===== config.mk =====
export PLATFORM = ihp-sg13g2
export DESIGN_NAME = bs_mac_array_flat
export DESIGN_NICKNAME = d
export VERILOG_FILES = /design/src/rtl/bs_mac_pkg.sv /design/src/rtl/bs_mac_array_if.sv /design/src/rtl/bs_mac_lane.sv /design/src/rtl/bs_mac_array.sv /design/src/flat_wrapper.sv
export SDC_FILE = /design/constraint.sdc
export NUM_CORES = 1
export LEC_CHECK = 0
export BUFFER_PORTS_ARGS = -buffer_cell sg13g2_buf_2
export CORE_AREA = 35 35 365 614
export CTS_CLUSTER_SIZE = 8
export DETAILED_ROUTE_END_ITERATION = 10
export DIE_AREA = 0 0 400 649
export SKIP_CTS_REPAIR_TIMING = 1
export SYNTH_ARGS = -nofsm -noshare
export SYNTH_HDL_FRONTEND = slang
export SYNTH_HIERARCHICAL = 1
export SYNTH_SLANG_ARGS = --single-unit

===== constraint.sdc =====
create_clock -name clk -period 3.8 [get_ports clk]
set_input_delay 0.76 -clock clk [delete_from_list [all_inputs] [get_ports clk]]
set_output_delay 0.76 -clock clk [all_outputs]
set_load 0.01 [all_outputs]

===== src/rtl/bs_mac_pkg.sv =====
// bs_mac_pkg
// Shared types and helpers for the bit-serial MAC array.
//   prec_e    : precision select encoding carried on the prec bus field
//   state_e   : controller states (IDLE, RUN)
//   sat_t     : result of a saturating add (clamped sum + overflow flag)
//   prec_bits : maps a precision code to its serial length in bits
//   sat_add   : signed add that clamps to a chosen accumulator width
package bs_mac_pkg;

   // Code 2'b11 is reserved. It gets its own member so that casting the raw
   // bus field to prec_e always gives a legal enum value. It runs as 8-bit.
   typedef enum logic [1:0] {
      PREC8     = 2'b00,
      PREC4     = 2'b01,
      PREC2     = 2'b10,
      PREC_RSVD = 2'b11
   } prec_e;

   typedef enum logic {
      IDLE = 1'b0,
      RUN  = 1'b1
   } state_e;

   // Working width of the saturating adder. It must exceed the widest
   // accumulator so that the raw sum can never wrap before it is clamped.
   localparam int SAT_W = 64;

   typedef struct packed {
      logic signed [SAT_W-1:0] sum;
      logic                    ovf;
   } sat_t;

   // Serial length of one operation. The reserved code falls back to 8 bits.
   function automatic logic [3:0] prec_bits(prec_e p);
      case (p)
         PREC4:   return 4'd4;
         PREC2:   return 4'd2;
         default: return 4'd8;
      endcase
   endfunction

   // Adds two sign-extended operands. The result is clamped to the signed
   // range of a 'width'-bit register, and ovf reports whether clamping happened.
   function automatic sat_t sat_add(logic signed [SAT_W-1:0] x,
                                    logic signed [SAT_W-1:0] y,
                                    int unsigned             width);
      logic signed [SAT_W-1:0] s;
      logic signed [SAT_W-1:0] hi;
      logic signed [SAT_W-1:0] lo;
      sat_t                    r;
      s  = x + y;
      hi = (64'sd1 <<< (width - 1)) - 64'sd1;
      lo = -hi - 64'sd1;
      if (s > hi) begin
         r.sum = hi;
         r.ovf = 1'b1;
      end else if (s < lo) begin
         r.sum = lo;
         r.ovf = 1'b1;
      end else begin
         r.sum = s;
         r.ovf = 1'b0;
      end
      return r;
   endfunction

endpackage


===== src/rtl/bs_mac_array_if.sv =====
// bs_mac_array_if
// Bundle that connects the operand fetch side and the requant side to the
// MAC array.
//   master : drives in_valid, a, w, prec, acc_clr; observes all status/results
//   slave  : the engine; drives in_ready, busy, count, out_valid, product,
//            accum, ovf
// Lane i occupies a/w[i*DW +: DW], product[i*2*DW +: 2*DW],
// accum[i*ACCW +: ACCW] and ovf[i].
interface bs_mac_array_if #(
   parameter int LANES = 4,
   parameter int DW    = 8,
   parameter int ACCW  = 20
);
   logic                    in_valid;
   logic                    in_ready;
   logic [LANES*DW-1:0]     a;
   logic [LANES*DW-1:0]     w;
   logic [1:0]              prec;
   logic                    acc_clr;
   logic                    busy;
   logic [2:0]              count;
   logic                    out_valid;
   logic [LANES*2*DW-1:0]   product;
   logic [LANES*ACCW-1:0]   accum;
   logic [LANES-1:0]        ovf;

   modport master (
      output in_valid, a, w, prec, acc_clr,
      input  in_ready, busy, count, out_valid, product, accum, ovf
   );

   modport slave (
      input  in_valid, a, w, prec, acc_clr,
      output in_ready, busy, count, out_valid, product, accum, ovf
   );
endinterface


===== src/rtl/bs_mac_lane.sv =====
// bs_mac_lane
// Datapath for one MAC lane. It multiplies a sign-extended activation by a
// weight that is consumed LSB first, one bit per cycle. The finished product
// is then folded into a saturating accumulator.
//   clk, rstn      : clock, async active-low reset
//   load           : latch a_in/w_in and start a new product (accept edge)
//   step           : a serial cycle is in progress
//   last           : this serial cycle handles the weight MSB
//   bit_idx        : current weight bit index
//   p_load         : precision (8/4/2) of the operands being loaded
//   a_in, w_in     : this lane's operand fields
//   acc_clr        : synchronous clear of accum and ovf
//   product        : last completed signed product
//   accum, ovf     : saturating running sum and its sticky overflow flag
module bs_mac_lane
   import bs_mac_pkg::*;
#(
   parameter int DW   = 8,
   parameter int ACCW = 20
) (
   input  logic              clk,
   input  logic              rstn,
   input  logic              load,
   input  logic              step,
   input  logic              last,
   input  logic [2:0]        bit_idx,
   input  logic [3:0]        p_load,
   input  logic [DW-1:0]     a_in,
   input  logic [DW-1:0]     w_in,
   input  logic              acc_clr,
   output logic [2*DW-1:0]   product,
   output logic [ACCW-1:0]   accum,
   output logic              ovf
);

   localparam int PW = 2 * DW;

   logic signed [PW-1:0] a_ext_q;
   logic signed [PW-1:0] a_ext_d;
   logic signed [PW-1:0] partial_q;
   logic signed [PW-1:0] partial_d;
   logic signed [PW-1:0] term;
   logic        [DW-1:0] w_sr_q;
   logic        [DW-1:0] a_shl;
   logic signed [DW-1:0] a_nar;
   logic        [ACCW-1:0] acc_base;
   sat_t                 sres;
   int                   shamt;
   logic                 sat_unused;

   // Sign-extend the low P bits of the activation. The field is pushed to the
   // top of the DW-bit word and then shifted back arithmetically, which
   // replicates bit P-1 upward. The result is widened to the product width.
   always_comb begin
      shamt   = DW - int'(p_load);
      a_shl   = a_in << shamt;
      a_nar   = $signed(a_shl) >>> shamt;
      a_ext_d = {{DW{a_nar[DW-1]}}, a_nar};
   end

   // One shift-and-add step. The weight MSB carries negative weight in
   // two's complement, so its term is subtracted instead of added.
   // The accumulator input is zeroed by acc_clr. When a clear lands on the
   // same edge as a completed product, the result is "clear, then add".
   always_comb begin
      term      = w_sr_q[0] ? (a_ext_q <<< bit_idx) : '0;
      partial_d = last ? (partial_q - term) : (partial_q + term);
      acc_base  = acc_clr ? '0 : accum;
      sres      = sat_add({{(SAT_W-ACCW){acc_base[ACCW-1]}}, acc_base},
                          {{(SAT_W-PW){partial_d[PW-1]}}, partial_d},
                          ACCW);
   end

   // Only the low ACCW bits of the clamped sum are kept. Clamping guarantees
   // that the upper bits are plain sign copies.
   assign sat_unused = ^sres.sum[SAT_W-1:ACCW];

   // Serial state. A load always wins, so that a new operand set accepted on
   // the final cycle of the previous one restarts cleanly.
   always_ff @(posedge clk or negedge rstn) begin
      if (!rstn) begin
         a_ext_q   <= '0;
         w_sr_q    <= '0;
         partial_q <= '0;
      end else if (load) begin
         a_ext_q   <= a_ext_d;
         w_sr_q    <= w_in;
         partial_q <= '0;
      end else if (step) begin
         w_sr_q    <= w_sr_q >> 1;
         partial_q <= partial_d;
      end
   end

   // Result registers. They update only when a product completes, or when a
   // standalone clear arrives. A clear never touches the serial state above.
   always_ff @(posedge clk or negedge rstn) begin
      if (!rstn) begin
         product <= '0;
         accum   <= '0;
         ovf     <= 1'b0;
      end else if (step && last) begin
         product <= partial_d;
         accum   <= sres.sum[ACCW-1:0];
         ovf     <= (ovf & ~acc_clr) | sres.ovf;
      end else if (acc_clr) begin
         accum   <= '0;
         ovf     <= 1'b0;
      end
   end

endmodule


===== src/rtl/bs_mac_array.sv =====
// bs_mac_array
// Multi-lane bit-serial signed MAC engine with runtime precision 8/4/2.
// One serial controller sequences LANES identical datapath lanes.
//   clk, rstn : clock, async active-low reset
//   bus       : slave side of bs_mac_array_if (operand handshake, precision,
//               accumulator clear, busy/count status, results)
module bs_mac_array
   import bs_mac_pkg::*;
#(
   parameter int LANES = 4,
   parameter int DW    = 8,
   parameter int ACCW  = 20
) (
   input  logic           clk,
   input  logic           rstn,
   bs_mac_array_if.slave  bus
);

   state_e      state_q;
   state_e      state_d;
   logic [2:0]  count_q;
   logic [3:0]  p_q;
   logic [3:0]  p_new;
   logic        busy;
   logic        last;
   logic        in_ready;
   logic        accept;
   logic        out_valid_q;

   logic [2*DW-1:0]         prod_l [LANES];
   logic [ACCW-1:0]         acc_l  [LANES];
   logic [LANES-1:0]        ovf_l;
   logic [LANES*2*DW-1:0]   prod_flat;
   logic [LANES*ACCW-1:0]   acc_flat;

   assign p_new = prec_bits(prec_e'(bus.prec));

   // Controller outputs. The engine is ready whenever it is idle, and also on
   // the last serial cycle, so that back-to-back sets see no bubble.
   always_comb begin
      busy     = (state_q == RUN);
      last     = busy && ({1'b0, count_q} == (p_q - 4'd1));
      in_ready = !busy || last;
      accept   = bus.in_valid && in_ready;
   end

   // Next-state logic. After the last bit, the engine stays in RUN only if a
   // new set is accepted on that same cycle.
   always_comb begin
      state_d = state_q;
      case (state_q)
         IDLE:    if (accept) state_d = RUN;
         RUN:     if (last)   state_d = accept ? RUN : IDLE;
         default: state_d = IDLE;
      endcase
   end

   // State register.
   always_ff @(posedge clk or negedge rstn) begin
      if (!rstn) state_q <= IDLE;
      else       state_q <= state_d;
   end

   // Bit counter and latched precision. prec is sampled only on accept, so a
   // change mid-operation cannot alter the serial length.
   always_ff @(posedge clk or negedge rstn) begin
      if (!rstn) begin
         count_q <= '0;
         p_q     <= 4'd8;
      end else if (accept) begin
         count_q <= '0;
         p_q     <= p_new;
      end else if (busy) begin
         count_q <= last ? 3'd0 : count_q + 3'd1;
      end
   end

   // out_valid is registered from the last serial cycle. It rises together
   // with the product/accum update and lasts exactly one cycle.
   always_ff @(posedge clk or negedge rstn) begin
      if (!rstn) out_valid_q <= 1'b0;
      else       out_valid_q <= last;
   end

   for (genvar i = 0; i < LANES; i++) begin : g_lane
      bs_mac_lane #(
         .DW   (DW),
         .ACCW (ACCW)
      ) u_lane (
         .clk     (clk),
         .rstn    (rstn),
         .load    (accept),
         .step    (busy),
         .last    (last),
         .bit_idx (count_q),
         .p_load  (p_new),
         .a_in    (bus.a[i*DW +: DW]),
         .w_in    (bus.w[i*DW +: DW]),
         .acc_clr (bus.acc_clr),
         .product (prod_l[i]),
         .accum   (acc_l[i]),
         .ovf     (ovf_l[i])
      );
   end

   // Pack the per-lane results back into the flat bus fields.
   always_comb begin
      prod_flat = '0;
      acc_flat  = '0;
      for (int i = 0; i < LANES; i++) begin
         prod_flat[i*2*DW +: 2*DW] = prod_l[i];
         acc_flat[i*ACCW +: ACCW]  = acc_l[i];
      end
   end

   assign bus.in_ready  = in_ready;
   assign bus.busy      = busy;
   assign bus.count     = count_q;
   assign bus.out_valid = out_valid_q;
   assign bus.product   = prod_flat;
   assign bus.accum     = acc_flat;
   assign bus.ovf       = ovf_l;

endmodule


===== src/flat_wrapper.sv =====
// flat-port wrapper written by rule: the top's interface ports become plain ports
module bs_mac_array_flat import bs_mac_pkg::*;
#(
   parameter int LANES = 4,
   parameter int DW    = 8,
   parameter int ACCW  = 20
)
  (clk, rstn, bus_in_valid, bus_a, bus_w, bus_prec, bus_acc_clr, bus_in_ready, bus_busy, bus_count, bus_out_valid, bus_product, bus_accum, bus_ovf);
  bs_mac_array_if #(.LANES(LANES), .DW(DW), .ACCW(ACCW)) bus_i ();
  input  logic clk;
  input  logic rstn;
  input wire logic [$bits(bus_i.in_valid)-1:0] bus_in_valid;
  input wire logic [$bits(bus_i.a)-1:0] bus_a;
  input wire logic [$bits(bus_i.w)-1:0] bus_w;
  input wire logic [$bits(bus_i.prec)-1:0] bus_prec;
  input wire logic [$bits(bus_i.acc_clr)-1:0] bus_acc_clr;
  output wire logic [$bits(bus_i.in_ready)-1:0] bus_in_ready;
  output wire logic [$bits(bus_i.busy)-1:0] bus_busy;
  output wire logic [$bits(bus_i.count)-1:0] bus_count;
  output wire logic [$bits(bus_i.out_valid)-1:0] bus_out_valid;
  output wire logic [$bits(bus_i.product)-1:0] bus_product;
  output wire logic [$bits(bus_i.accum)-1:0] bus_accum;
  output wire logic [$bits(bus_i.ovf)-1:0] bus_ovf;
  assign bus_i.in_valid = bus_in_valid;
  assign bus_i.a = bus_a;
  assign bus_i.w = bus_w;
  assign bus_i.prec = bus_prec;
  assign bus_i.acc_clr = bus_acc_clr;
  assign bus_in_ready = bus_i.in_ready;
  assign bus_busy = bus_i.busy;
  assign bus_count = bus_i.count;
  assign bus_out_valid = bus_i.out_valid;
  assign bus_product = bus_i.product;
  assign bus_accum = bus_i.accum;
  assign bus_ovf = bus_i.ovf;
  bs_mac_array #(.LANES(LANES), .DW(DW), .ACCW(ACCW)) u_core (.clk(clk), .rstn(rstn), .bus(bus_i));
endmodule

===== ihp-sg13g2_excerpts/config.mk =====
# From ihp-sg13g2/config.mk (excerpt)
# A value set with ?= is a default, which the design's own settings replace.
export DONT_USE_CELLS += \
sg13g2_lgcp_1 \
sg13g2_sighold \
sg13g2_slgcp_1 \
sg13g2_dfrbp_2
export IO_PLACER_V ?= Metal2
export IO_PLACER_H ?= Metal3
export CORE_MARGIN ?= 17.5
export PLACE_DENSITY ?= 0.65
export MIN_ROUTING_LAYER    ?= Metal2
export MAX_ROUTING_LAYER    ?= Metal5

===== ihp-sg13g2_excerpts/tech.lef =====
# From ihp-sg13g2/lef/sg13g2_tech.lef (excerpt)
LAYER Metal2
  TYPE ROUTING ;
  DIRECTION VERTICAL ;
  PITCH 0.48 ;
  WIDTH 0.20 ;
END Metal2
LAYER Metal3
  TYPE ROUTING ;
  DIRECTION HORIZONTAL ;
  PITCH 0.42 ;
  WIDTH 0.20 ;
END Metal3
LAYER Metal4
  TYPE ROUTING ;
  DIRECTION VERTICAL ;
  PITCH 0.48 ;
  WIDTH 0.20 ;
END Metal4
LAYER Metal5
  TYPE ROUTING ;
  DIRECTION HORIZONTAL ;
  PITCH 0.42 ;
  WIDTH 0.20 ;
END Metal5
# From ihp-sg13g2/lef/sg13g2_stdcell.lef (excerpt)
SITE CoreSite
  CLASS CORE ;
  SIZE 0.48 BY 3.78 ;
END CoreSite

===== ihp-sg13g2_excerpts/setRC.tcl =====
# From ihp-sg13g2/setRC.tcl (excerpt)
# Resistance in kohm and capacitance in pF, per um of wire. Final timing uses extracted values instead.
set_layer_rc -layer Metal2 -resistance 2.53519E-03 -capacitance 1.69121E-04
set_layer_rc -layer Metal3 -resistance 1.54329E-03 -capacitance 1.82832E-04
set_layer_rc -layer Metal4 -resistance 6.31424E-04 -capacitance 1.66454E-04
set_layer_rc -layer Metal5 -resistance 6.84051E-04 -capacitance 8.57431E-05
set_wire_rc -signal -resistance 2.07259E-03 -capacitance 1.73072E-04
set_wire_rc -clock -resistance 2.48603E-03 -capacitance 1.44812E-04

===== ihp-sg13g2_excerpts/cells.lib =====
/* Parts of the Liberty data used for synthesis and timing (excerpt, values as in the source).
   Cells: for some kinds of gate, the type with the most total area after synthesis of run 1. Some
   cells of the worst setup path after layout of run 1 are included. Some of that path's arcs have
   their delay table, with only the index points near the path's slews and loads. Other cells,
   attributes and tables are omitted. */
/* ihp-sg13g2/lib/sg13g2_stdcell_typ_1p20V_25C.lib */
library (sg13g2_stdcell_typ_1p20V_25C) {
  delay_model : table_lookup;
  capacitive_load_unit (1,pf);
  leakage_power_unit : "1pW";
  time_unit : "1ns";
  voltage_unit : "1V";
  nom_temperature : 25;
  nom_voltage : 1.2;
  operating_conditions (sg13g2_stdcell_typ_1p20V_25C) {
    process : 1;
    temperature : 25;
    voltage : 1.2;
  }
  lu_table_template (TIMING_DELAY_7x7ds1) {
    variable_1 : input_net_transition;
    variable_2 : total_output_net_capacitance;
  }
  cell (sg13g2_a21oi_1) {
    area : 9.072;
    cell_leakage_power : 114.477;
    pin (Y) {
      direction : "output";
      function : "!((A1*A2)+B1)";
      max_capacitance : 0.3;
      timing () {
        related_pin : "A2";
        timing_sense : negative_unate;
        timing_type : combinational;
        cell_rise (TIMING_DELAY_7x7ds1) {
          index_1 ("0.0186, 0.0966");
          index_2 ("0.001, 0.0234");
          values ( \
            "0.0549455, 0.186451", \
            "0.0831245, 0.219637" \
          );
        }
      }
    }
    pin (A1) {
      direction : "input";
      capacitance : 0.00301392;
    }
    pin (A2) {
      direction : "input";
      capacitance : 0.00304949;
    }
    pin (B1) {
      direction : "input";
      capacitance : 0.00287829;
    }
  }
  cell (sg13g2_and2_1) {
    area : 9.072;
    pin (X) {
      direction : "output";
      function : "(A*B)";
      max_capacitance : 0.3;
      timing () {
        related_pin : "B";
        timing_sense : positive_unate;
        timing_type : combinational;
        cell_fall (TIMING_DELAY_7x7ds1) {
          index_1 ("0.0186, 0.0966, 0.174");
          index_2 ("0.001, 0.0234");
          values ( \
            "0.0614448, 0.117965", \
            "0.0973659, 0.155017", \
            "0.120862, 0.179861" \
          );
        }
      }
    }
    pin (A) {
      direction : "input";
      capacitance : 0.00254256;
    }
    pin (B) {
      direction : "input";
      capacitance : 0.00253612;
    }
  }
  cell (sg13g2_buf_2) {
    area : 9.072;
    pin (X) {
      direction : "output";
      function : "A";
      max_capacitance : 0.6;
      timing () {
        related_pin : "A";
        timing_sense : positive_unate;
        timing_type : combinational;
        cell_rise (TIMING_DELAY_7x7ds1) {
          index_1 ("0.0186, 0.0966");
          index_2 ("0.001, 0.0468, 0.078");
          values ( \
            "0.0560683, 0.126202, 0.169967", \
            "0.0935084, 0.164723, 0.20844" \
          );
        }
      }
    }
    pin (A) {
      direction : "input";
      capacitance : 0.00261926;
    }
  }
  cell (sg13g2_dfrbpq_1) {
    area : 48.9888;
    cell_leakage_power : 510.516;
    pin (Q) {
      direction : "output";
      function : "IQ";
      max_capacitance : 0.3;
      timing () {
        related_pin : "CLK";
        timing_sense : non_unate;
        timing_type : rising_edge;
        cell_fall (TIMING_DELAY_7x7ds1) {
          index_1 ("0.0186, 0.0966");
          index_2 ("0.0234, 0.039");
          values ( \
            "0.209118, 0.243731", \
            "0.246853, 0.281603" \
          );
        }
      }
    }
    pin (CLK) {
      direction : "input";
      capacitance : 0.00276968;
    }
    pin (D) {
      direction : "input";
      capacitance : 0.00141962;
    }
    pin (RESET_B) {
      direction : "input";
      capacitance : 0.00508666;
    }
    ff (IQ,IQN) {
      clear : "RESET_B'";
      clocked_on : "CLK";
      next_state : "D";
    }
  }
  cell (sg13g2_nand2b_1) {
    area : 9.072;
    pin (Y) {
      direction : "output";
      function : "!(!A_N*B)";
      max_capacitance : 0.3;
      timing () {
        related_pin : "B";
        timing_sense : negative_unate;
        timing_type : combinational;
        cell_fall (TIMING_DELAY_7x7ds1) {
          index_1 ("0.0186, 0.0966");
          index_2 ("0.001, 0.0234");
          values ( \
            "0.0378554, 0.132506", \
            "0.0611691, 0.167966" \
          );
        }
      }
    }
    pin (A_N) {
      direction : "input";
      capacitance : 0.00224218;
    }
    pin (B) {
      direction : "input";
      capacitance : 0.00302537;
    }
  }
  cell (sg13g2_nor2_1) {
    area : 7.2576;
    cell_leakage_power : 82.9235;
    pin (Y) {
      direction : "output";
      function : "!(A+B)";
      max_capacitance : 0.3;
    }
    pin (A) {
      direction : "input";
      capacitance : 0.00304068;
    }
    pin (B) {
      direction : "input";
      capacitance : 0.00291906;
    }
  }
  cell (sg13g2_nor2_2) {
    area : 10.8864;
    pin (Y) {
      direction : "output";
      function : "!(A+B)";
      max_capacitance : 0.3;
      timing () {
        related_pin : "A";
        timing_sense : negative_unate;
        timing_type : combinational;
        cell_fall (TIMING_DELAY_7x7ds1) {
          index_1 ("0.0186, 0.0966, 0.174");
          index_2 ("0.001, 0.0234");
          values ( \
            "0.0236448, 0.0508169", \
            "0.0488899, 0.091966", \
            "0.0630889, 0.119788" \
          );
        }
      }
    }
    pin (A) {
      direction : "input";
      capacitance : 0.00580332;
    }
    pin (B) {
      direction : "input";
      capacitance : 0.00560432;
    }
  }
  cell (sg13g2_o21ai_1) {
    area : 9.072;
    cell_leakage_power : 126.64;
    pin (Y) {
      direction : "output";
      function : "!((A1+A2)*B1)";
      max_capacitance : 0.3;
    }
    pin (A1) {
      direction : "input";
      capacitance : 0.00337155;
    }
    pin (A2) {
      direction : "input";
      capacitance : 0.0033406;
    }
    pin (B1) {
      direction : "input";
      capacitance : 0.00320963;
    }
  }
  cell (sg13g2_or4_1) {
    area : 14.5152;
    pin (X) {
      direction : "output";
      function : "(A+B+C+D)";
      max_capacitance : 0.3;
      timing () {
        related_pin : "A";
        timing_sense : positive_unate;
        timing_type : combinational;
        cell_fall (TIMING_DELAY_7x7ds1) {
          index_1 ("0.0186, 0.0966");
          index_2 ("0.001, 0.0234, 0.039");
          values ( \
            "0.186325, 0.273292, 0.314355", \
            "0.21251, 0.299456, 0.341238" \
          );
        }
      }
    }
    pin (A) {
      direction : "input";
      capacitance : 0.00258785;
    }
    pin (B) {
      direction : "input";
      capacitance : 0.00249715;
    }
    pin (C) {
      direction : "input";
      capacitance : 0.00246439;
    }
    pin (D) {
      direction : "input";
      capacitance : 0.00238229;
    }
  }
}

# --- Cells and area after synthesis of run 1, for the excerpt's cell types ---
synth_cells_by_type:
  columns: ["lib_cell", "n", "area_um2"]
  rows:
  - ["dfrbpq_1", 284, 13912.8]
  - ["o21ai_1", 413, 3746.7]
  - ["a21oi_1", 357, 3238.7]
  - ["nor2_1", 333, 2416.8]
  - ["and2_1", 106, 961.6]
  - ["nand2b_1", 74, 671.3]
  - ["buf_2", 40, 362.9]
  - ["or4_1", 12, 174.2]
  - ["nor2_2", 9, 98.0]
  - ["other types (30)", 2044, 23439.3]
  - ["all cells", 3672, 49022.3]

# --- Worst setup path after layout of run 1, arc by arc ---
# With extracted wires. A load is pins plus wire; the timer also models wire resistance, so a delay can differ from the table's value at that load.
layout_launch:
  kind: "register -> register"
  launch_clk_at_ns: 0.2966
layout_path_arcs:
  columns: ["lib_cell", "pins", "edges", "wire_delay_in_ns", "in_slew_ns", "load_pF", "arc_delay_ns"]
  rows:
  - ["dfrbpq_1", "CLK -> Q", "rise -> fall", 0.0000, 0.0267, 0.0256, 0.2179]
  - ["and2_1", "B -> X", "fall -> fall", 0.0001, 0.0844, 0.0068, 0.1065]
  - ["a22oi_1", "A2 -> Y", "fall -> rise", 0.0001, 0.0324, 0.0091, 0.1144]
  - ["nand2b_1", "A_N -> Y", "rise -> rise", 0.0001, 0.1126, 0.0073, 0.1082]
  - ["a21oi_2", "A1 -> Y", "rise -> fall", 0.0001, 0.0508, 0.0062, 0.0592]
  - ["and2_2", "B -> X", "fall -> fall", 0.0000, 0.0427, 0.0298, 0.1274]
  - ["buf_8", "A -> X", "fall -> fall", 0.0001, 0.0606, 0.0754, 0.1077]
  - ["buf_16", "A -> X", "fall -> fall", 0.0022, 0.0442, 0.0394, 0.0818]
  - ["nor2b_2", "A -> Y", "fall -> rise", 0.0016, 0.0239, 0.0161, 0.0773]
  - ["buf_1", "A -> X", "rise -> rise", 0.0001, 0.0828, 0.0039, 0.0858]
  - ["nand3_1", "C -> Y", "rise -> fall", 0.0000, 0.0281, 0.0074, 0.0991]
  - ["a21oi_1", "A2 -> Y", "fall -> rise", 0.0001, 0.0956, 0.0114, 0.1463]
  - ["[... 12 more ...]", null, null, null, null, null, null]
  - ["buf_2", "A -> X", "rise -> rise", 0.0000, 0.0831, 0.0206, 0.1174]
  - ["a21oi_1", "A2 -> Y", "rise -> fall", 0.0002, 0.0535, 0.0111, 0.1010]
  - ["a21oi_2", "A2 -> Y", "fall -> rise", 0.0001, 0.1040, 0.0108, 0.1103]
  - ["or2_1", "B -> X", "rise -> rise", 0.0002, 0.0916, 0.0168, 0.1307]
  - ["nand2b_1", "B -> Y", "rise -> fall", 0.0005, 0.0768, 0.0070, 0.0828]
  - ["a22oi_1", "A2 -> Y", "fall -> rise", 0.0001, 0.0574, 0.0151, 0.1598]
  - ["buf_8", "A -> X", "rise -> rise", 0.0003, 0.1618, 0.0357, 0.1283]
  - ["buf_16", "A -> X", "rise -> rise", 0.0006, 0.0365, 0.0488, 0.0738]
  - ["nor2_2", "A -> Y", "rise -> fall", 0.0011, 0.0262, 0.0181, 0.0480]
  - ["buf_8", "A -> X", "fall -> fall", 0.0000, 0.0547, 0.0524, 0.0975]
  - ["or4_1", "A -> X", "fall -> fall", 0.0019, 0.0352, 0.0040, 0.2037]
  - ["nand3_1", "A -> Y", "fall -> rise", 0.0000, 0.0450, 0.0025, 0.0382]
layout_path_end:
  t_arrival_ns: 4.2092
  required_ns: 3.9859
  slack_ns: -0.2233

==> reports/results.tsv, run 1 <==
stage	metric	value	unit
drt	wl_metal2	73800	µm
layout	drive_gt1_frac	0.125	
pwr	powerDensity	122	nW/µm²
drt	metal4_length	8760	µm
floorplan	coreArea	189000	µm²
synthesis	syn_avg_cell_area	13.4	µm²
clock_network	cts_buffer_depth	3	
synthesis	synth-seq-cells	284	
floorplan	die_h	649	µm
drt	totalWireLength	134000	µm
sta	max_slew_margin	0.874	
drt	vias	30300	
synthesis	yosysUniqueCellTypes	39	
drt	wl_metal3	51500	µm
pwr	p_sw_frac	0.174	
placement	dp_cells	4520	
drt	vias_per_cell	6.49	
synthesis	yosysSeqAreaShare	0.284	
grt	grt_pass1_vias	28000	
floorplan	start_util	0.259	
pwr	peakVddDrop	6.15	mV
grt	antenna_found_initial	0	
synthesis	synth_xor_area_frac	0.0690	
layout	synthToLayoutAreaGrowth	20.3	%
drt	first_iter_violations	2062	
synthesis	synthMuxAreaShare	0.0700	
sta	setup_viol	86	
status	status	finished, violations left	
critical_path	crit_path_max_incr_delay	0.22	ns
grt	grt_overflow_total	0	
sta	slew_viol_final	0	
clock_network	cts.clk_slew.worst_paths	0.03	ns
run	maxCapViolations	0	
placement	place_hpwl	110000	µm
pwr	sequentialPowerShare	0.548	
synthesis	syn_inst	3672	
sta	fin_ws	-0.223	ns
pwr	pwr-share-comb	0.043	
floorplan	rows	152	
layout	fin_util	0.311	
pwr	p_leak	8430	nW
clock_network	cts_buffers	45	
synthesis	synth-compound-area-share	0.223	
sta	fmax	249	MHz
pwr	pwr-share-clk	0.409	
synthesis	synth_comb_area_leader	simple AND/OR/NAND/NOR gates	
sta	timing.final.crit_period	4.02	ns
critical_path	cp-end-kind	flop	
drt	ant_nets	0	
pwr	intPower	5.93	mW
clock_network	clock_latency	0.30	ns
clock_network	cts_tree	done	
layout	layout_commonest_cell	buf_1	
clock_network	clockRootBuffer	buf_16	
hold_path	hold_path.class	flop to flop	
layout	fin_cells	4671	
grt	grt_use_total	0.0646	
placement	gp_congestion	0.516	
floorplan	io_pins	224	
synthesis	syn_area	49000	µm²
synthesis	synthSimpleGateAreaFrac	0.274	
critical_path	critPathSlowestCell	dfrbpq_1	
critical_path	start_kind	flop	
layout	nets	4737	
critical_path	path_class	flop to flop	
floorplan	die_w	400	µm
drt	drc_errors	0	
sta	worst_pin_slew	0.315	ns
sta	drv_fanout	1	
placement	port_buffers	223	
floorplan	tap-cell-count	0	
critical_path	arrival	4.21	ns
synthesis	ys.flop_type	dfrbpq_1	
critical_path	critPathMaxFanout	8	
floorplan	die_area	260000	µm²
pwr	finalPower	7.19	mW
sta	fin_skew	0.0180	ns
pwr	power.switching	1.25	mW
synthesis	synth_warnings	8	
clock_network	htreeDepth	3	
grt	grt_pass1_wl	199000	µm
critical_path	cp.required	3.99	ns
sta	rsz0062_at_grt	yes	
sta	finalCritPeriodShare	1.06	
drt	dr.pass1.iters	5	
sta	hold_viol	0	
grt	grt_max_degree	17	
status	violations	fanout limit, setup timing	
drt	wl_per_cell	28.7	µm
layout	layout_common_cells	buf_1 (846), o21ai_1 (413), buf_2 (330), a21oi_1 (329), nand2_1 (328)	
clock_network	clkSinkCount	284	
## power groups by stage
stage	clock network, mW	logic [mW]	registers, mW
2_1_floorplan	0	0.169	3.98
3_3_place_gp	0	0.304	3.97
3_5_place_dp	0	0.308	3.97
4_1_cts	2.98	0.309	3.94
5_1_grt	3.11	0.343	3.94
6_report	2.94	0.311	3.94
## kinds of logic after synthesis
group / count (synthesis)
other cells: 1
flops: 284
simple gates: 1509
compound gates: 1078
mux: 145
xor+xnor: 233
buf+inv: 422
## worst paths after layout
kind | startpoint | end | slack, ns | cells past startpoint
min reg2reg | u_core/g_lane[3].u_lane/product[12] | u_core/g_lane[3].u_lane/product[12] | 0.28 | 2
min in group asynchronous | rstn | u_core/g_lane[1].u_lane/product[4] | 0.89 | 2
min | u_core/g_lane[3].u_lane/product[12] | u_core/g_lane[3].u_lane/product[12] | 0.28 | 2
max in group asynchronous | rstn | u_core/g_lane[0].u_lane/product[9] | 2.06 | 5
max reg2reg | u_core/p_q[2] | u_core/g_lane[0].u_lane/accum[18] | -0.22 | 35
max | u_core/p_q[2] | u_core/g_lane[0].u_lane/accum[18] | -0.22 | 35
## per-layer routing
layer / vias to the layer above / GRT usage / part of all wire
Metal1: 15100 / - / -
Metal2: 14000 / 0.173 / 0.55
Metal3: 1194 / 0.0891 / 0.38
Metal4: 9 / 0.00442 / 0.065
Metal5: - / 0 / 0.00013
## through the flow
step / setup WS, ns / area [µm²] / TNS (ns) / hold WS, ns
2_1_floorplan: 0.00308 / 49100 / 0 / 0.277
3_3_place_gp: -0.181 / 55400 / -11.26 / 0.271
3_5_place_dp: -0.309 / 55400 / -17.59 / 0.275
4_1_cts: -0.346 / 57600 / -20.48 / 0.283
5_1_grt: -0.539 / 59000 / -41.24 / 0.292
6_report: -0.223 / 59000 / -11.24 / 0.279
## synthesized netlist by cell type, types with 46 or more instances
master	number	area share
a21o_1	149	0.039
a21oi_1	357	0.066
a221oi_1	61	0.018
a22oi_1	74	0.016
and2_1	106	0.020
buf_1	192	0.028
dfrbpq_1	284	0.28
inv_1	126	0.014
mux2_1	105	0.039
nand2_1	332	0.049
nand2b_1	74	0.014
nand3_1	145	0.027
nand3b_1	46	0.012
nor2_1	333	0.049
nor2b_1	87	0.016
nor3_1	76	0.014
o21ai_1	413	0.076
or2_1	88	0.016
xnor2_1	152	0.045
xor2_1	81	0.024
## critical path: cells and delay by family (launching register included)
family | cells | cell delay [ns]
simple gates | 12 | 1.26
flops | 1 | 0.22
compound gates | 12 | 1.28
buf+inv | 11 | 1.16
## layout make-up
cell class                      instances  area [µm²]
Antenna cell                            1        5.44
Clock inverter                          1        10.9
Inverter                              126         686
Clock buffer                           49        2220
Tie cell                                4        29.0
Sequential cell                       284       13900
Multi-Input combinational cell       2965       31500
Fill cell                           12900      130000
Timing Repair Buffer                 1241       10600
## registers in the layout (all words and copies together), names as in the netlist
signal and flops:
u_core/bus.busy 1, u_core/g_lane.u_lane/a_ext_q 32, u_core/g_lane.u_lane/w_sr_q 32, u_core/bus.count 3, u_core/g_lane.u_lane/product 64, u_core/g_lane.u_lane/ovf 4, u_core/p_q 3, u_core/g_lane.u_lane/accum 80
u_core/g_lane.u_lane/partial_q 64, u_core/bus.out_valid 1
Power figures use the tool's default switching activity.
==> run 2: changes to the inputs <==
CORE_AREA = 35 35 258 427   (was 35 35 365 614)
DIE_AREA = 0 0 293 462   (was 0 0 400 649)
PLACE_DENSITY = 0.79   (was unset)
SLEW_MARGIN = 20   (was unset)
==> reports/results.tsv, run 2 (synthesis gave the netlist of run 1 again) <==
stage	metric	value	unit	change
drt	dr.pass1.iters	5		unchanged
layout	seq_area	13900	µm²	unchanged
grt	grt_overflow_total	0		unchanged
sta	timing.final.crit_period	4.13	ns	was 4.02 ns
critical_path	path_class	flop to flop		unchanged
drt	first_iter_violations	2285		was 2062
critical_path	arrival	4.29	ns	was 4.21 ns
placement	place_ws	-0.265	ns	was -0.309 ns
status	violations	setup timing		was fanout limit, setup timing
critical_path	path_delay_family	compound AO/OA/AOI/OAI gates		unchanged
floorplan	die_h	462	µm	was 649 µm
sta	hold_viol	0		unchanged
placement	gp_congestion	0.545		was 0.516
sta	fmax	242	MHz	was 249 MHz
layout	multi_input_area	31500	µm²	about the same
sta	fin_ws	-0.330	ns	was -0.223 ns
hold_path	hold_path.class	flop to flop		unchanged
floorplan	tap-cell-count	0		unchanged
layout	stdcell_area	58600	µm²	was 59000 µm²
sta	max_slew_margin	0.865		was 0.874
pwr	p_leak	2050	nW	was 8430 nW
pwr	sequentialPowerShare	0.555		was 0.548
clock_network	htreeDepth	3		unchanged
floorplan	rows	102		was 152
critical_path	critPathMaxFanout	6		was 8
layout	nFillCells	4406		was 12900
sta	finalCritPeriodShare	1.09		was 1.06
drt	drc_errors	0		unchanged
drt	vias	30300		about the same
critical_path	crit_top_cell	o21ai_1		
pwr	finalPower	7.10	mW	was 7.19 mW
layout	largest_register	u_core/g_lane.u_lane/accum		unchanged
floorplan	start_util	0.571		was 0.259
pwr	p_sw_frac	0.164		was 0.174
sta	drv_fanout	0		was 1
run	maxCapViolations	0		unchanged
clock_network	clkSinkCount	284		unchanged
critical_path	crit_path_max_incr_delay	0.33	ns	was 0.22 ns
sta	fin_skew	0.00848	ns	was 0.0180 ns
grt	grt_use_total	0.108		was 0.0646
layout	reg_top3	u_core/g_lane.u_lane/accum (80), u_core/g_lane.u_lane/partial_q (64), u_core/g_lane.u_lane/product (64)		unchanged
layout	layout_common_cells	buf_1 (853), o21ai_1 (413), nor2_1 (330), buf_2 (329), a21oi_1 (329)		was buf_1 (846), o21ai_1 (413), buf_2 (330), a21oi_1 (329), nand2_1 (328)
placement	port_buffers	223		unchanged
layout	synthToLayoutAreaGrowth	19.5	%	was 20.3%
sta	rsz0062_at_grt	yes		unchanged
clock_network	clockRootBuffer	buf_16		unchanged
clock_network	clock_latency	0.28	ns	was 0.30 ns
clock_network	cts.clk_slew.worst_paths	0.03	ns	about the same
critical_path	path_buf_inv	7		was 11
layout	num_antenna_cells	0		was 1
floorplan	die_area	135000	µm²	was 260000 µm²
layout	layout_commonest_cell	buf_1		unchanged
drt	totalWireLength	119000	µm	was 134000 µm
critical_path	start_kind	flop		unchanged
layout	fin_cells	4658		was 4671
placement	place_hpwl	95500	µm	was 110000 µm
grt	grt_pass1_vias	26800		was 28000
clock_network	cts_buffer_depth	3		unchanged
pwr	intPower	5.93	mW	about the same
placement	dp_cells	4500		was 4520
grt	grt_pass1_wl	179000	µm	was 199000 µm
sta	hold_slack	0.278	ns	was 0.279 ns
sta	slew_viol_final	0		unchanged
floorplan	die_w	293	µm	was 400 µm
pwr	power.switching	1.17	mW	was 1.25 mW
sta	setup_viol	84		was 86
grt	antenna_found_initial	0		unchanged
drt	wl_per_cell	25.5	µm	was 28.7 µm
drt	ant_nets	0		unchanged
floorplan	coreArea	85900	µm²	was 189000 µm²
pwr	powerDensity	121	nW/µm²	was 122 nW/µm²
pwr	pwr-share-comb	0.043		about the same
layout	largest_reg_flops	80		unchanged
clock_network	cts_tree	done		unchanged
critical_path	cp.required	3.96	ns	was 3.99 ns
critical_path	critPathSlowestCell	a221oi_1		was dfrbpq_1
pwr	pwr-share-clk	0.402		was 0.409
placement	placed_area	54900	µm²	was 55400 µm²
drt	vias_per_cell	6.51		was 6.49
status	status	finished, violations left		unchanged
critical_path	cp-end-kind	flop		unchanged
layout	drive_gt1_frac	0.119		was 0.125
clock_network	cts_buffers	45		unchanged
floorplan	io_pins	224		unchanged
layout	nets	4725		was 4737
grt	grt_max_degree	17		unchanged
pwr	peakVddDrop	3.90	mV	was 6.15 mV
sta	worst_pin_slew	0.338	ns	was 0.315 ns
==> run 2: cell types whose count changed in the layout (fill, tap and decap cells not counted), sizes merged <==
cell / change
buf: -12
antennanp: -1
==> run 2: layout make-up <==
class	instances	share of cell area
inverter	126	0.0117
sequential	284	0.238
timing repair buffer	1229	0.174
multi-input combinational	2965	0.538
clock inverter	1	0.000186
clock buffer	49	0.0379
tie	4	0.000496
==> run 2: path summary, 6_finish.rpt <==
path	endpoint	start	cells past startpoint	slack, ns
worst max-delay path	u_core/g_lane[2].u_lane/accum[18]	u_core/bus.count[1]	31	-0.33
worst max register to register	u_core/g_lane[2].u_lane/accum[18]	u_core/bus.count[1]	31	-0.33
min in group asynchronous	u_core/g_lane[1].u_lane/accum[2]	rstn	1	0.83
max in group asynchronous	u_core/g_lane[0].u_lane/a_ext_q[1]	rstn	5	2.02
worst min-delay path	u_core/g_lane[2].u_lane/product[6]	u_core/g_lane[2].u_lane/product[6]	2	0.28
worst min register to register	u_core/g_lane[2].u_lane/product[6]	u_core/g_lane[2].u_lane/product[6]	2	0.28
==> run 2: power groups by stage <==
stage	clock, mW	sequential, mW	combinational, mW
finish	2.85	3.94	0.308
global route	2.97	3.94	0.336
CTS	2.86	3.94	0.302
detailed placement	0	3.97	0.301
global placement	0	3.97	0.297
floorplan	0	3.98	0.169
==> run 2: layer usage <==
| metal | wire [µm] | GRT usage | vias up |
|---|---|---|---|
| Metal1 | - | - | 15100 |
| Metal2 | 63100 | 0.293 | 13600 |
| Metal3 | 46000 | 0.149 | 1554 |
| Metal4 | 9790 | 0.00458 | 8 |
| Metal5 | 24 | 0 | - |
==> run 2: worst min-delay path: stages, from the launching register on <==
cell and delay, ns:
dfrbpq_1 0.17, nand2_1 0.03, o21ai_1 0.04
==> run 2: per-stage QoR <==
step	utilization	TNS [ns]
detailed placement	0.640	-14.72
finish	0.682	-16.68
floorplan	-	0
CTS	0.666	-17.87
global placement	0.640	-6.73
global route	0.682	-37.63
==> run 3: changes to the inputs <==
CORE_AREA = 35 35 319 535   (was 35 35 258 427)
DIE_AREA = 0 0 354 570   (was 0 0 293 462)
PLACE_DENSITY = unset   (was 0.79)
==> reports/results.tsv, run 3 (synthesis gave the netlist of run 1 again) <==
stage	metric	value	unit	change
status	status	finished, violations left		unchanged
status	violations	setup timing		unchanged
grt	grt_pass1_wl	186000	µm	was 179000 µm
layout	synthToLayoutAreaGrowth	17.7	%	was 19.5%
layout	layout_common_cells	buf_1 (789), o21ai_1 (413), a21oi_1 (346), nor2_1 (330), nand2_1 (329)		was buf_1 (853), o21ai_1 (413), nor2_1 (330), buf_2 (329), a21oi_1 (329)
pwr	pwr-share-clk	0.404		was 0.402
sta	fmax	247	MHz	was 242 MHz
critical_path	cp-end-kind	flop		unchanged
critical_path	arrival	4.22	ns	was 4.29 ns
grt	grt_use_total	0.0764		was 0.108
sta	finalCritPeriodShare	1.07		was 1.09
drt	wl_metal3	50600	µm	was 46000 µm
pwr	p_leak	5440	nW	was 2050 nW
layout	nFillCells	9036		was 4406
grt	grt_overflow_total	0		unchanged
pwr	p_sw_frac	0.167		was 0.164
layout	fin_util	0.411		was 0.682
clock_network	clockRootBuffer	buf_16		unchanged
floorplan	start_util	0.349		was 0.571
floorplan	io_pins	224		unchanged
sta	setup_viol	86		was 84
run	maxCapViolations	0		unchanged
sta	rsz0062_at_grt	yes		unchanged
sta	fin_skew	0.00786	ns	was 0.00848 ns
critical_path	cp.required	3.97	ns	was 3.96 ns
critical_path	path_class	flop to flop		unchanged
placement	placed_area	54700	µm²	was 54900 µm²
placement	dp_cells	4454		was 4500
grt	antenna_found_initial	0		unchanged
drt	drc_errors	0		unchanged
clock_network	clock_latency	0.30	ns	was 0.28 ns
drt	wl_per_cell	27.0	µm	was 25.5 µm
layout	reg_top3	u_core/g_lane.u_lane/accum (80), u_core/g_lane.u_lane/partial_q (64), u_core/g_lane.u_lane/product (64)		unchanged
sta	timing.final.crit_period	4.05	ns	was 4.13 ns
sta	slew_viol_final	0		unchanged
placement	port_buffers	223		unchanged
drt	totalWireLength	124000	µm	was 119000 µm
layout	fin_cells	4575		was 4658
layout	largest_register	u_core/g_lane.u_lane/accum		unchanged
floorplan	rows	131		was 102
placement	gp_congestion	0.520		was 0.545
floorplan	die_h	570	µm	was 462 µm
pwr	sequentialPowerShare	0.553		was 0.555
drt	vias	29500		was 30300
critical_path	critPathMaxFanout	8		was 6
drt	first_iter_violations	1929		was 2285
placement	place_ws	-0.281	ns	was -0.265 ns
sta	max_slew_margin	0.830		was 0.865
layout	num_antenna_cells	0		unchanged
drt	dr.pass1.iters	5		unchanged
layout	layout_commonest_cell	buf_1		unchanged
layout	stdcell_area	57700	µm²	was 58600 µm²
clock_network	htreeDepth	3		unchanged
sta	fin_ws	-0.249	ns	was -0.330 ns
pwr	peakVddDrop	4.58	mV	was 3.90 mV
placement	place_hpwl	100000	µm	was 95500 µm
sta	hold_viol	0		unchanged
critical_path	start_kind	flop		unchanged
sta	worst_pin_slew	0.425	ns	was 0.338 ns
critical_path	critPathSlowestCell	dfrbpq_2		was a221oi_1
pwr	powerDensity	124	nW/µm²	was 121 nW/µm²
floorplan	tap-cell-count	0		unchanged
critical_path	crit_top_cell	buf_1		was o21ai_1
clock_network	cts.clk_slew.worst_paths	0.03	ns	about the same
grt	grt_pass1_vias	27200		was 26800
clock_network	cts_tree	done		unchanged
drt	ant_nets	0		unchanged
floorplan	coreArea	140000	µm²	was 85900 µm²
clock_network	clkSinkCount	284		unchanged
critical_path	crit_path_max_incr_delay	0.19	ns	was 0.33 ns
pwr	power.switching	1.19	mW	was 1.17 mW
pwr	intPower	5.93	mW	about the same
drt	vias_per_cell	6.44		was 6.51
layout	drive_gt1_frac	0.113		was 0.119
layout	largest_reg_flops	80		unchanged
clock_network	cts_buffer_depth	3		unchanged
clock_network	cts_buffers	45		unchanged
drt	wl_metal2	66400	µm	was 63100 µm
sta	drv_fanout	0		unchanged
layout	nets	4642		was 4725
floorplan	die_w	354	µm	was 293 µm
hold_path	hold_path.class	flop to flop		unchanged
drt	metal4_length	6510	µm	was 9790 µm
pwr	pwr-share-comb	0.043		about the same
grt	grt_max_degree	17		unchanged
floorplan	die_area	202000	µm²	was 135000 µm²
run 3: cell count changes in the layout (fill, tap and decap cells not counted), moves of 3 or more:
cell     previous run  this run
a21oi_2            52        35
a21oi_1           329       346
buf_8              32        27
nor2b_2            15        11
buf_2             329       313
nor2b_1            81        85
buf_1             853       789
buf_4              13        16
run 3: power by group through the flow:
stage,registers [mW],clock network [mW],logic (mW)
finish,3.94,2.88,0.308
detailed placement,3.97,0,0.304
global route,3.94,3.03,0.339
global placement,3.97,0,0.301
floorplan,3.98,0,0.169
CTS,3.94,2.91,0.305
run 3: routing by layer:
metal / share of wire / vias to the layer above / global-route usage
Metal5: 0.0011 / - / 0
Metal2: 0.54 / 13500 / 0.201
Metal3: 0.41 / 1050 / 0.112
Metal4: 0.053 / 14 / 0.00204
Metal1: - / 14900 / -
run 3: stage by stage:
| step | hold WS (ns) | setup TNS, ns | total power, mW |
|---|---|---|---|
| detailed placement | 0.275 | -12.28 | 4.28 |
| global placement | 0.271 | -7.15 | 4.28 |
| finish | 0.278 | -8.69 | 7.13 |
| global route | 0.298 | -32.82 | 7.31 |
| floorplan | 0.277 | 0 | 4.15 |
| CTS | 0.282 | -14.07 | 7.16 |
run 3: area by class of cell:
class | count | area [µm²] | share of cell area
Clock inverter | 1 | 10.9 | 0.000189
Sequential cell | 284 | 13900 | 0.241
Clock buffer | 49 | 2220 | 0.0385
Timing Repair Buffer | 1146 | 9480 | 0.164
Tie cell | 4 | 29.0 | 0.000503
Inverter | 126 | 688 | 0.0119
Multi-Input combinational cell | 2965 | 31400 | 0.544
run 3: worst paths after layout:
| path | start | endpoint | slack (ns) | cells after the start |
|---|---|---|---|---|
| min in group asynchronous | rstn | u_core/g_lane[1].u_lane/accum[15] | 0.78 | 1 |
| max in group asynchronous | rstn | u_core/g_lane[0].u_lane/product[13] | 2.07 | 5 |
| setup / recovery | u_core/bus.count[1] | u_core/g_lane[3].u_lane/partial_q[3] | -0.25 | 43 |
| hold reg to reg | u_core/g_lane[1].u_lane/product[11] | u_core/g_lane[1].u_lane/product[11] | 0.28 | 2 |
| hold / removal | u_core/g_lane[1].u_lane/product[11] | u_core/g_lane[1].u_lane/product[11] | 0.28 | 2 |
| setup reg to reg | u_core/bus.count[1] | u_core/g_lane[3].u_lane/partial_q[3] | -0.25 | 43 |
run 3: worst max-delay path: cells and delay by family, from the launching register on:
family / cells / cell delay [ns]
AO/OA/AOI/OAI: 5 / 0.52
XOR/XNOR: 2 / 0.27
buffers and inverters: 29 / 2.32
flip-flops: 1 / 0.19
AND/OR/NAND/NOR: 7 / 0.61
